==> config.mk <==
export PLATFORM = asap7
export DESIGN_NAME = result_encoder
export DESIGN_NICKNAME = d
export VERILOG_FILES = /design/src/rtl/calc_pkg.sv /design/src/rtl/nibble_to_ascii.sv /design/src/rtl/result_encoder.sv
export SDC_FILE = /design/constraint.sdc
export NUM_CORES = 1
export LEC_CHECK = 0
export BUFFER_PORTS_ARGS = -buffer_cell BUFx4_ASAP7_75t_R
export CAP_MARGIN = 25
export CORE_AREA = 1 1 13.7 13.9
export CORNER = BC
export DETAILED_ROUTE_END_ITERATION = 6
export DIE_AREA = 0 0 14.7 14.9
export PLACE_DENSITY = 0.53
export SYNTH_ARGS = -nofsm -noshare
export SYNTH_HDL_FRONTEND = slang
export SYNTH_SLANG_ARGS = --single-unit
==> constraint.sdc <==
# times in ps, capacitances in fF
create_clock -name clk -period 458 [get_ports clk]
set_input_delay 22.9 -clock clk [delete_from_list [all_inputs] [get_ports clk]]
set_output_delay 22.9 -clock clk [all_outputs]
set_load 3 [all_outputs]
==> src/rtl/calc_pkg.sv <==
// Shared calculator definitions: dtype codes, ASCII constants, operator codes
// and the result encoder state encoding.
package calc_pkg;

    localparam logic [3:0] DTYPE_S = 4'd1;
    localparam logic [3:0] DTYPE_U = 4'd2;

    localparam logic [7:0] ASCII_SPACE      = 8'h20;
    localparam logic [7:0] ASCII_MINUS      = 8'h2D;
    localparam logic [7:0] ASCII_EQ         = 8'h3D;
    localparam logic [7:0] ASCII_CR         = 8'h0D;
    localparam logic [7:0] ASCII_LF         = 8'h0A;
    localparam logic [7:0] ASCII_E          = 8'h45;
    localparam logic [7:0] ASCII_R          = 8'h52;
    localparam logic [7:0] ASCII_DIGIT_BASE = 8'h30;
    localparam logic [7:0] ASCII_ALPHA_BASE = 8'h41;

    typedef enum logic [3:0] {
        OP_ADD = 4'd0,
        OP_SUB = 4'd1,
        OP_MUL = 4'd2,
        OP_DIV = 4'd3,
        OP_AND = 4'd4,
        OP_OR  = 4'd5,
        OP_XOR = 4'd6
    } calc_op_e;

    localparam logic [2:0] ENC_IDLE  = 3'd0;
    localparam logic [2:0] ENC_SIGN  = 3'd1;
    localparam logic [2:0] ENC_DIGIT = 3'd2;
    localparam logic [2:0] ENC_ERR   = 3'd3;
    localparam logic [2:0] ENC_CR    = 3'd4;
    localparam logic [2:0] ENC_LF    = 3'd5;
    localparam logic [2:0] ENC_DONE  = 3'd6;

endpackage

==> src/rtl/nibble_to_ascii.sv <==
// Combinational 4-bit value to uppercase ASCII hex character.
module nibble_to_ascii
    import calc_pkg::*;
(
    input  logic [3:0] nibble,
    output logic [7:0] ascii
);

    // Select digit or letter range
    always_comb begin
        ascii = 8'h00;
        if (nibble >= 4'd10) begin
            ascii = ASCII_ALPHA_BASE + {4'd0, nibble - 4'd10};
        end else begin
            ascii = ASCII_DIGIT_BASE + {4'd0, nibble};
        end
    end

endmodule

==> src/rtl/result_encoder.sv <==
// Serialises one captured ALU result as [-]HHHHHHHH CR LF (or ERR CR LF)
// over a valid/ready byte stream with registered outputs.
module result_encoder
    import calc_pkg::*;
#(
    parameter int DIGITS = 8
) (
    input  logic                  clk,
    input  logic                  n_rst,
    input  logic [4*DIGITS-1:0]   result,
    input  logic [3:0]            dtype,
    input  logic                  error,
    input  logic                  calc_done,
    output logic [7:0]            tx_data,
    output logic                  tx_valid,
    input  logic                  tx_ready,
    output logic                  enc_busy,
    output logic                  enc_done
);

    localparam int W     = 4 * DIGITS;
    localparam int CNT_W = (DIGITS > 1) ? $clog2(DIGITS) : 1;

    logic [2:0]       state_q, state_d;
    logic [W-1:0]     shift_q, shift_d;
    logic [CNT_W-1:0] cnt_q, cnt_d;
    logic [1:0]       err_cnt_q, err_cnt_d;
    logic [7:0]       tx_data_q, tx_data_d;
    logic             tx_valid_q, tx_valid_d;
    logic             enc_busy_q, enc_busy_d;
    logic             enc_done_q, enc_done_d;

    logic             xfer_s;
    logic             neg_s;
    logic [W-1:0]     mag_s;
    logic [7:0]       digit_ascii_s;

    assign xfer_s = tx_valid_q && tx_ready;

    // Sign and two's-complement magnitude of the incoming result
    always_comb begin
        neg_s = (dtype == DTYPE_S) && result[W-1];
        mag_s = result;
        if (neg_s) begin
            mag_s = ~result + W'(1);
        end else begin
            mag_s = result;
        end
    end

    // Next-state and datapath update
    always_comb begin
        state_d   = state_q;
        shift_d   = shift_q;
        cnt_d     = cnt_q;
        err_cnt_d = err_cnt_q;
        case (state_q)
            ENC_IDLE: begin
                if (calc_done) begin
                    shift_d   = mag_s;
                    cnt_d     = CNT_W'(DIGITS - 1);
                    err_cnt_d = 2'd0;
                    if (error) begin
                        state_d = ENC_ERR;
                    end else if (neg_s) begin
                        state_d = ENC_SIGN;
                    end else begin
                        state_d = ENC_DIGIT;
                    end
                end else begin
                    state_d = ENC_IDLE;
                end
            end
            ENC_SIGN: begin
                if (xfer_s) begin
                    state_d = ENC_DIGIT;
                end else begin
                    state_d = ENC_SIGN;
                end
            end
            ENC_DIGIT: begin
                if (xfer_s) begin
                    shift_d = shift_q << 4;
                    cnt_d   = cnt_q - CNT_W'(1);
                    if (cnt_q == '0) begin
                        state_d = ENC_CR;
                    end else begin
                        state_d = ENC_DIGIT;
                    end
                end else begin
                    state_d = ENC_DIGIT;
                end
            end
            ENC_ERR: begin
                if (xfer_s) begin
                    err_cnt_d = err_cnt_q + 2'd1;
                    if (err_cnt_q == 2'd2) begin
                        state_d = ENC_CR;
                    end else begin
                        state_d = ENC_ERR;
                    end
                end else begin
                    state_d = ENC_ERR;
                end
            end
            ENC_CR: begin
                if (xfer_s) begin
                    state_d = ENC_LF;
                end else begin
                    state_d = ENC_CR;
                end
            end
            ENC_LF: begin
                if (xfer_s) begin
                    state_d = ENC_DONE;
                end else begin
                    state_d = ENC_LF;
                end
            end
            ENC_DONE: begin
                state_d = ENC_IDLE;
            end
            default: begin
                state_d = ENC_IDLE;
            end
        endcase
    end

    nibble_to_ascii u_nibble_to_ascii (
        .nibble (shift_d[W-1 -: 4]),
        .ascii  (digit_ascii_s)
    );

    // Outputs are derived from the next state so they register alongside it
    always_comb begin
        tx_data_d  = 8'h00;
        tx_valid_d = 1'b0;
        enc_busy_d = 1'b0;
        enc_done_d = 1'b0;
        case (state_d)
            ENC_SIGN: begin
                tx_data_d  = ASCII_MINUS;
                tx_valid_d = 1'b1;
                enc_busy_d = 1'b1;
            end
            ENC_DIGIT: begin
                tx_data_d  = digit_ascii_s;
                tx_valid_d = 1'b1;
                enc_busy_d = 1'b1;
            end
            ENC_ERR: begin
                tx_data_d  = (err_cnt_d == 2'd0) ? ASCII_E : ASCII_R;
                tx_valid_d = 1'b1;
                enc_busy_d = 1'b1;
            end
            ENC_CR: begin
                tx_data_d  = ASCII_CR;
                tx_valid_d = 1'b1;
                enc_busy_d = 1'b1;
            end
            ENC_LF: begin
                tx_data_d  = ASCII_LF;
                tx_valid_d = 1'b1;
                enc_busy_d = 1'b1;
            end
            ENC_DONE: begin
                enc_done_d = 1'b1;
            end
            default: begin
                tx_data_d  = 8'h00;
                tx_valid_d = 1'b0;
            end
        endcase
    end

    // State and output registers with synchronous active-low reset
    always_ff @(posedge clk) begin
        if (!n_rst) begin
            state_q    <= ENC_IDLE;
            shift_q    <= '0;
            cnt_q      <= '0;
            err_cnt_q  <= 2'd0;
            tx_data_q  <= 8'h00;
            tx_valid_q <= 1'b0;
            enc_busy_q <= 1'b0;
            enc_done_q <= 1'b0;
        end else begin
            state_q    <= state_d;
            shift_q    <= shift_d;
            cnt_q      <= cnt_d;
            err_cnt_q  <= err_cnt_d;
            tx_data_q  <= tx_data_d;
            tx_valid_q <= tx_valid_d;
            enc_busy_q <= enc_busy_d;
            enc_done_q <= enc_done_d;
        end
    end

    assign tx_data  = tx_data_q;
    assign tx_valid = tx_valid_q;
    assign enc_busy = enc_busy_q;
    assign enc_done = enc_done_q;

endmodule
==> results of run 1 <==
## power groups by stage
stage | logic, mW | registers [mW] | clock network, mW
after global placement | 0.157 | 0.203 | 0
after CTS | 0.158 | 0.197 | 0.151
final | 0.157 | 0.197 | 0.148
after global routing | 0.165 | 0.198 | 0.154
after floorplan | 0.129 | 0.200 | 0
after detailed placement | 0.158 | 0.203 | 0
## area by class of cell
type / count / area, µm²
Tie cell: 1 / 0.0437
Clock buffer: 7 / 1.39
Tap cell: 94 / 2.74
Inverter: 28 / 1.22
Sequential cell: 49 / 14.3
Clock inverter: 1 / 0.350
Fill cell: 784 / 103
Multi-Input combinational cell: 285 / 31.4
Timing Repair Buffer: 55 / 5.53
## state kept, by name, indices dropped and copies added, names as in the netlist
signal,flops
state_q,3
cnt_q,3
err_cnt_q,2
tx_data,7
enc_done,1
enc_busy,1
shift_q,32
## routing by layer
metal	global-route usage	up-vias	wire [µm]
M3	0.114	134	477
M6	0	0	0
M1	-	1437	-
M7	0	-	0
M4	0.0160	21	64
M2	0.128	1841	419
M5	0.0143	0	27
## kinds of logic after synthesis
kind of cell,synth area share
simple gates,0.286
xor+xnor,0.0956
buf+inv,0.0621
other cells,0.000896
flops,0.293
compound gates,0.263
## Yosys cell counts, drive strengths merged (2+ instances only)
cell,number,area share
XOR2,5,0.016
AND4,5,0.010
AO221,3,0.0090
OA22,19,0.057
NOR2,27,0.048
OR5,7,0.017
AOI21,5,0.012
BUF,23,0.037
OAI21,3,0.0072
OA21,41,0.086
DFFHQN,49,0.29
NOR3,3,0.0099
OA211,8,0.019
AND2,38,0.068
OR4,16,0.034
NAND2,14,0.025
INV,28,0.025
OAI22,8,0.024
AO21,14,0.025
AOI211,2,0.0072
XNOR2,24,0.079
OR2,7,0.013
OR3,22,0.042
AND3,9,0.016
## timing repair
item	4_1_cts	5_1_grt
hold endpoints to repair	1	0
endpoints found under the setup margin	0	0
hold buffers	1	0
## layout by cell type, fill, tap and decap left out, types with 14 or more instances in the layout
master	instances
BUFx4	55
DFFHQNx1	49
OA21x2	41
AND2x2	38
INVx1	28
NOR2x1	27
XNOR2x2	23
OA22x2	19
OR3x1	18
NAND2x1	14
AO21x1	14
## final timing paths
kind / start / slack (ps) / end / cells past startpoint
worst max-delay path: state_q[0] / 150 / tx_data[2] / 8
worst min-delay path: n_rst / 5 / cnt_q[1] / 2
worst max register to register: state_q[0] / 150 / tx_data[2] / 8
worst min register to register: shift_q[0] / 47 / shift_q[0] / 2
## stage by stage
step           worst slack [ps]  area, µm²  hold WS (ps)  instances
6_report                    150       57.0          5.31        520
3_3_place_gp                148       55.2          45.7        511
5_1_grt                     138       57.0          7.34        520
4_1_cts                     148       57.0          6.28        520
3_5_place_dp                147       55.2          45.3        511
2_1_floorplan               200       48.8          28.1        386
==> results.json, run 1 <==
{
  "outcome": "finished clean",
  "setup_violations": 0,
  "post-cts-setup-buffer-count": 0,
  "cts_resized": 0,
  "grt_pass1_wl_um": 1610,
  "post-route-period-util": 0.673,
  "maxCapViolations": 0,
  "crit_path_frequent_cell": "NAND2x1",
  "synthesis.nets": 427,
  "core_um2": 160,
  "area_growth_pct": 16.8,
  "antenna_cells": 0,
  "power.density_mw_per_mm2": 8800,
  "path_cells": "NAND2x1, OR4x1, NAND2x1, OAI22x1, OR3x2, OR3x1, AND3x1, OA21x2",
  "cts-root-buf": "BUFx4",
  "grt_pass1_vias": 3301,
  "layout.nets": 466,
  "fp.dieW_um": 14.7,
  "std_cell_rows": 47,
  "cts_buffer_depth": 2,
  "ant_nets": 0,
  "syn-cell-area_um2": 48.8,
  "ys_warn_count": 1,
  "syn-instance-count": 386,
  "comb_power_share": 0.313,
  "hpwlAfterDp_um": 763,
  "clk_pin_slew_ps": 28,
  "power.total_mw": 0.502,
  "ir_drop_mv": 2.38,
  "power_frac_clock": 0.295,
  "worstPathArrival_ps": 353,
  "rsz0062_at_grt": "no",
  "finalCriticalPeriod_ps": 308,
  "finalSetupTns_ps": 0,
  "syn_area_per_cell_um2": 0.126,
  "grt_max_degree": 35,
  "ys_async_sr_fraction": 0,
  "cp-end-kind": "flop",
  "htree_levels": 2,
  "drtIter0Drc": 36,
  "ios": 52,
  "tightest_slew_ps": 166,
  "final_util": 0.356,
  "numCtsBuffers": 5,
  "cpPeakStageDelay_ps": 66,
  "power.internal_mw": 0.356,
  "max_freq_mhz": 3240,
  "seq_area_frac_synth": 0.293,
  "ys.flop_type": "DFFHQNx1",
  "clkLatencyLatePin_ps": 47,
  "swShare": 0.291,
  "timing.final.hold_violations": 0,
  "portBuffers": 50,
  "hold_class": "primary input to flop",
  "wirelength_um": 988,
  "avgViaCountPerCell": 6.60,
  "firstDrtPassIters": 3,
  "vias": 3433,
  "drc": 0,
  "critPathMaxFanout": 15,
  "initial_core_util": 0.304,
  "cp.required_ps": 503,
  "p_leak_nw": 38.3,
  "seqPwrFrac": 0.392,
  "maxSlewHeadroom": 0.481,
  "cts_tree": "built",
  "grt_usage": 0.0562,
  "cts_sinks": 49,
  "fin_skew_ps": 5.27,
  "die_h_um": 14.9,
  "yosys_register_bits": 49,
  "ys_types": 35,
  "worst_setup_path_start_kind": "flop",
  "crit_family": "simple AND/OR/NAND/NOR gates",
  "cp.buffers_inverters": 0,
  "overflow": 0,
  "die_area_um2": 219,
  "drive_above_1_share": 0.502,
  "power_switching_mw": 0.146,
  "crit_slowest_cell": "OR4x1",
  "gp_congestion": 0.498,
  "slew_violations": 0,
  "wl_per_cell_um": 1.90,
  "path_class": "flop to flop"
}
Power figures use the tool's default switching activity.
==> run 2: changes to the inputs <==
Settings changed: ABC_AREA from default to 1, CORE_AREA 1 1 13.7 13.9 to 1 1 14.4 14.6, DIE_AREA 0 0 14.7 14.9 to 0 0 15.4 15.6, PLACE_DENSITY 0.53 to 0.54.
Clock period 458 ps to 280 ps, I/O delays scaled along.
==> run 2 against run 1 <==
Compared with the run above:
- the flow now finishes with violations (hold timing)
- total power increased by 62%
- register-to-register slack lost 120 ps
- critical endpoint is now tx_data[6]
- largest cell class unchanged
- clock skew down 1.5 ps
- clock power up 5%
- sequential share of layout area is 2.4 points lower
- hold slack worse by 5.3 ps
==> results.json, run 2 <==
{
  "outcome": "complete, but fails checks",
  "violations": "hold timing",
  "std_cell_rows": 50,
  "ir_drop_mv": 3.04,
  "fillers": 893,
  "largest_reg_flops": 32,
  "finalSetupTns_ps": 0,
  "ys_warn_count": 1,
  "cp.buffers_inverters": 2,
  "path_cells": "INVx1, NOR2x2, NAND2x2, NAND3x1, OR2x2, AO21x2, AO21x1, INVx5, OA21x2",
  "rsz0062_at_grt": "no",
  "htree_levels": 2,
  "power.density_mw_per_mm2": 12900,
  "grt_pass1_vias": 3810,
  "hold_class": "primary input to flop",
  "die_h_um": 15.6,
  "placed_cell_area_um2": 61.6,
  "antenna_cells": 0,
  "syn_area_per_cell_um2": 0.116,
  "mostFrequentLayoutCells": "60 x NOR2x1, 59 x INVx1, 55 x BUFx4",
  "timing.final.hold_violations": 1,
  "fp.dieW_um": 15.4,
  "slew_violations": 0,
  "ff_latch_area_um2": 14.3,
  "clk_pin_slew_ps": 25,
  "numCtsBuffers": 5,
  "drive_above_1_share": 0.323,
  "wl_per_cell_um": 1.79,
  "die_area_um2": 240,
  "ios": 52,
  "cts-root-buf": "BUFx4",
  "core_um2": 180,
  "regMostFlops": "shift_q",
  "tightest_slew_ps": 71.7,
  "power.total_mw": 0.815,
  "grt_usage": 0.0576,
  "maxCapViolations": 0,
  "initial_core_util": 0.301,
  "synth.top_cells.by_count": "60 x NOR2x1, 59 x INVx1, 49 x DFFHQNx1",
  "clkLatencyLatePin_ps": 46,
  "drtIter0Drc": 53,
  "wirelength_um": 1120,
  "max_freq_mhz": 3970,
  "yosys.area.top_type": "DFFHQNx1",
  "worst_setup_path_start_kind": "flop",
  "fin_hold_ws_ps": -0.0125,
  "synthTopCellsByArea": "DFFHQNx1 26%, NOR2x1 9.7%, AOI21x1 9.0%, NAND2x1 7.3%, OA21x2 5.5%",
  "synth.top_cell.area_share": 0.264,
  "post-route-period-util": 0.900,
  "fin_ws_ps": 28.0,
  "hpwlAfterDp_um": 917,
  "crit_family": "compound AO/OA/AOI/OAI gates",
  "crit_slowest_cell": "DFFHQNx1",
  "gp_congestion": 0.523,
  "final_area_um2": 63.1,
  "ys_async_sr_fraction": 0,
  "cts_buffer_depth": 2,
  "critPathMaxFanout": 7,
  "drc": 0,
  "synth.most_common_cell": "NOR2x1",
  "avgViaCountPerCell": 6.31,
  "seq_area_frac_synth": 0.264,
  "grt_pass1_wl_um": 1830,
  "finalCriticalPeriod_ps": 252,
  "yosys_register_bits": 49,
  "grt_max_degree": 29,
  "cts_tree": "built",
  "ys.flop_type": "DFFHQNx1",
  "cp-end-kind": "flop",
  "syn-cell-area_um2": 54.2,
  "overflow": 0,
  "layout.nets": 564,
  "area_growth_pct": 16.4,
  "fin_skew_ps": 3.78,
  "synthesis.nets": 510,
  "ant_nets": 0,
  "p_leak_nw": 38.2,
  "vias": 3936,
  "worstPathArrival_ps": 290,
  "cts_sinks": 49,
  "path_class": "flop to flop",
  "cpPeakStageDelay_ps": 53,
  "pre_cts_slack_ps": 27.0,
  "firstDrtPassIters": 3,
  "layout_commonest_cell": "NOR2x1",
  "ys_types": 35,
  "syn-instance-count": 469,
  "multi_input_area_um2": 35.1,
  "setup_violations": 0,
  "cp.required_ps": 318,
  "portBuffers": 50,
  "maxSlewHeadroom": 0.776,
  "post-cts-setup-buffer-count": 0
}
-- run 2: cell count changes in the layout (fill, tap and decap cells not counted), moves of 9 or more --
cell	before	now
OR3x1	18	1
OA21x2	41	29
INVx1	28	59
AOI21x1	5	42
OAI21x1	3	25
OAI22x1	8	17
NAND2x1	14	45
XNOR2x2	23	6
AND2x2	38	26
NOR2x1	27	60
AO21x1	14	28
-- run 2: worst paths after layout --
kind / start / end / slack (ps) / cells after the start
max: state_q[2] / tx_data[6] / 28 / 9
min: n_rst / cnt_q[2] / -0.01 / 2
max reg2reg: state_q[2] / tx_data[6] / 28 / 9
min reg2reg: shift_q[8] / shift_q[12] / 46 / 2
-- run 2: timing repair --
action | 4_1_cts | 5_1_grt
endpoints found under the hold margin | 6 | 0
endpoints found under the setup margin | 0 | 0
hold buffers | 6 | 0
gates resized for setup | 0 | 0
-- run 2: layout make-up --
class	instances	area share
Tap cell	100	0.0462
Tie cell	1	0.000693
Inverter	66	0.0487
Timing Repair Buffer	67	0.105
Sequential cell	49	0.226
Clock buffer	5	0.00809
Clock inverter	3	0.00832
Multi-Input combinational cell	333	0.557
-- run 2: cells by family after synthesis --
logic type,count (synthesis),share of synthesized area
DFF,49,0.264
other,1,0.000807
buffers and inverters,86,0.0874
and+or+nand+nor,168,0.296
AOI/OAI and AO/OA,158,0.332
xor gates and xnor gates,7,0.0207
-- run 2: power by group --
part / internal (mW) / switching, mW / leakage [nW]
sequential: 0.311 / 0.0217 / 7.98
clock: 0.0531 / 0.102 / 0.627
combinational: 0.141 / 0.185 / 29.6
total: 0.506 / 0.309 / 38.2
-- run 2: stage by stage --
stage,cells,util
after floorplan,469,-
after global placement,610,0.342
final,624,0.351
after CTS,624,0.351
after detailed placement,610,0.342
after global routing,624,0.351
-- run 2: per-layer routing --
| metal | GRT usage | vias up | routed length, µm |
|---|---|---|---|
| M7 | 0 | - | 0 |
| M6 | 0 | 0 | 0 |
| M5 | 0.00848 | 0 | 19 |
| M4 | 0.0167 | 22 | 78 |
| M3 | 0.115 | 160 | 527 |
| M2 | 0.138 | 2102 | 492 |
| M1 | - | 1652 | - |
==> run 3: changes to the inputs <==
Settings changed: CORE_AREA 1 1 14.4 14.6 to 1.5 1.5 11.8 12, DIE_AREA 0 0 15.4 15.6 to 0 0 13.3 13.5, PLACE_DENSITY 0.54 to 0.81.
==> run 3 against run 2 <==
Compared with the run above:
- the run still ends with hold timing unresolved
- critical endpoint is now tx_data[5]
- largest cell class unchanged
- non-clock buffer count is 5 lower
- combinational power barely moved
- first-iteration DRC count is 17% lower
- cell count is 4.6% lower
- critical path type unchanged
==> results.json, run 3 (synthesis gave the netlist of run 2 again) <==
{
  "fp.dieW_um": 13.3,
  "drc": 0,
  "overflow": 0,
  "post-place-cells": 582,
  "finalCriticalPeriod_ps": 261,
  "wirelength_um": 1030,
  "wl_m3_um": 509,
  "final_cell_count_no_fill": 595,
  "swShare": 0.384,
  "rsz0062_at_grt": "no",
  "tightest_slew_ps": 84.0,
  "p_leak_nw": 37.6,
  "grt_usage": 0.0712,
  "grt_max_degree": 29,
  "seqPwrFrac": 0.425,
  "critPathMaxFanout": 11,
  "max_freq_mhz": 3830,
  "cp.required_ps": 311,
  "setup_violations": 0,
  "avgViaCountPerCell": 6.63,
  "cts_tree": "built",
  "path_cells": "INVx3, AND3x1, NAND2x1, NAND2x1, OAI22x1, AOI21x1, NAND2x1, AOI21x1, INVx1, AOI21x1",
  "ir_drop_mv": 4.87,
  "slew_violations": 0,
  "portBuffers": 50,
  "comb_power_share": 0.413,
  "maxCapViolations": 0,
  "die_area_um2": 180,
  "hold_class": "primary input to flop",
  "clkLatencyLatePin_ps": 44,
  "numCtsBuffers": 5,
  "maxSlewHeadroom": 0.737,
  "layout.nets": 559,
  "grt_pass1_wl_um": 1720,
  "drive_above_1_share": 0.316,
  "fin_hold_ws_ps": -0.746,
  "antenna_cells": 0,
  "outcome": "complete, but fails checks",
  "power.internal_mw": 0.484,
  "area_growth_pct": 13.6,
  "largest_reg_flops": 32,
  "wl_m4_um": 79,
  "grt.busiest_layer": "M2",
  "mostFrequentLayoutCells": "60 x NOR2x1, 59 x INVx1, 50 x BUFx4",
  "grt_util_m2": 0.158,
  "cts_resized": 0,
  "finalSetupTns_ps": 0,
  "timing.final.hold_violations": 1,
  "gp_congestion": 0.540,
  "cts_sinks": 49,
  "cp-end-kind": "flop",
  "initial_core_util": 0.515,
  "m2_length_um": 407,
  "wl_per_cell_um": 1.73,
  "power_switching_mw": 0.301,
  "ios": 52,
  "ff_latch_area_um2": 14.3,
  "use_m3": 0.149,
  "cp.buffers_inverters": 2,
  "violations": "hold timing",
  "htree_levels": 2,
  "worst_setup_path_start_kind": "flop",
  "std_cell_rows": 38,
  "vias": 3942,
  "fin_skew_ps": 4.13,
  "clk_pin_slew_ps": 35,
  "hpwlAfterDp_um": 861,
  "ant_nets": 0,
  "layout_commonest_cell": "NOR2x1",
  "power_frac_clock": 0.161,
  "firstDrtPassIters": 4,
  "cpPeakStageDelay_ps": 54,
  "regMostFlops": "shift_q",
  "power.density_mw_per_mm2": 12700,
  "path_class": "flop to flop",
  "crit_family": "simple AND/OR/NAND/NOR gates",
  "cts-root-buf": "BUFx2",
  "post-route-period-util": 0.932,
  "grt_pass1_vias": 3849,
  "cts_buffer_depth": 2,
  "multi_input_area_um2": 35.1,
  "core_um2": 105,
  "drtIter0Drc": 44,
  "fillers": 602,
  "crit_slowest_cell": "DFFHQNx1",
  "die_h_um": 13.5,
  "m4_usage": 0.0192,
  "worstPathArrival_ps": 292
}
[run 3: metrics by stage]
stage / setup WS [ps] / util / instance area (µm²) / hold slack, ps / total power [mW]
2_1_floorplan: 41.8 / - / 54.2 / 18.1 / 0.607
3_3_place_gp: 30.5 / 0.576 / 60.6 / 41.7 / 0.662
3_5_place_dp: 24.0 / 0.576 / 60.6 / 42.0 / 0.668
4_1_cts: 20.2 / 0.585 / 61.6 / 0.541 / 0.786
5_1_grt: 3.33 / 0.585 / 61.6 / 0.179 / 0.810
6_report: 19.1 / 0.585 / 61.6 / -0.746 / 0.785
[run 3: area by class of cell]
cell class                      instances  area share
Tap cell                               76      0.0360
Timing Repair Buffer                   62       0.101
Sequential cell                        49       0.232
Clock inverter                          3     0.00426
Tie cell                                1    0.000710
Clock buffer                            5     0.00592
Inverter                               66      0.0500
Multi-Input combinational cell        333       0.571
[run 3: power by group through the flow]
| stage | logic [mW] | clock network [mW] | registers [mW] |
|---|---|---|---|
| floorplan | 0.265 | 0 | 0.342 |
| global placement | 0.318 | 0 | 0.344 |
| detailed placement | 0.323 | 0 | 0.344 |
| CTS | 0.325 | 0.126 | 0.334 |
| global route | 0.340 | 0.134 | 0.336 |
| finish | 0.324 | 0.127 | 0.334 |
[run 3: what timing repair did]
item / CTS / global route
endpoints found under the hold margin: 5 / 0
hold buffers: 5 / 0
setup buffers: 0 / 0
[run 3: path summary, 6_finish.rpt]
kind                   start         end  slack, ps  cells past startpoint
hold reg to reg   shift_q[4]  shift_q[8]         46                      2
hold / removal         n_rst    enc_done       -0.7                      2
setup reg to reg  state_q[1]  tx_data[5]         19                     10
setup / recovery  state_q[1]  tx_data[5]         19                     10
[run 3: metal layers]
layer | part of all wire | vias to the layer above
M2 | 0.40 | 2118
M7 | 0 | -
M3 | 0.50 | 161
M4 | 0.077 | 21
M5 | 0.030 | 0
M1 | - | 1642
M6 | 0 | 0
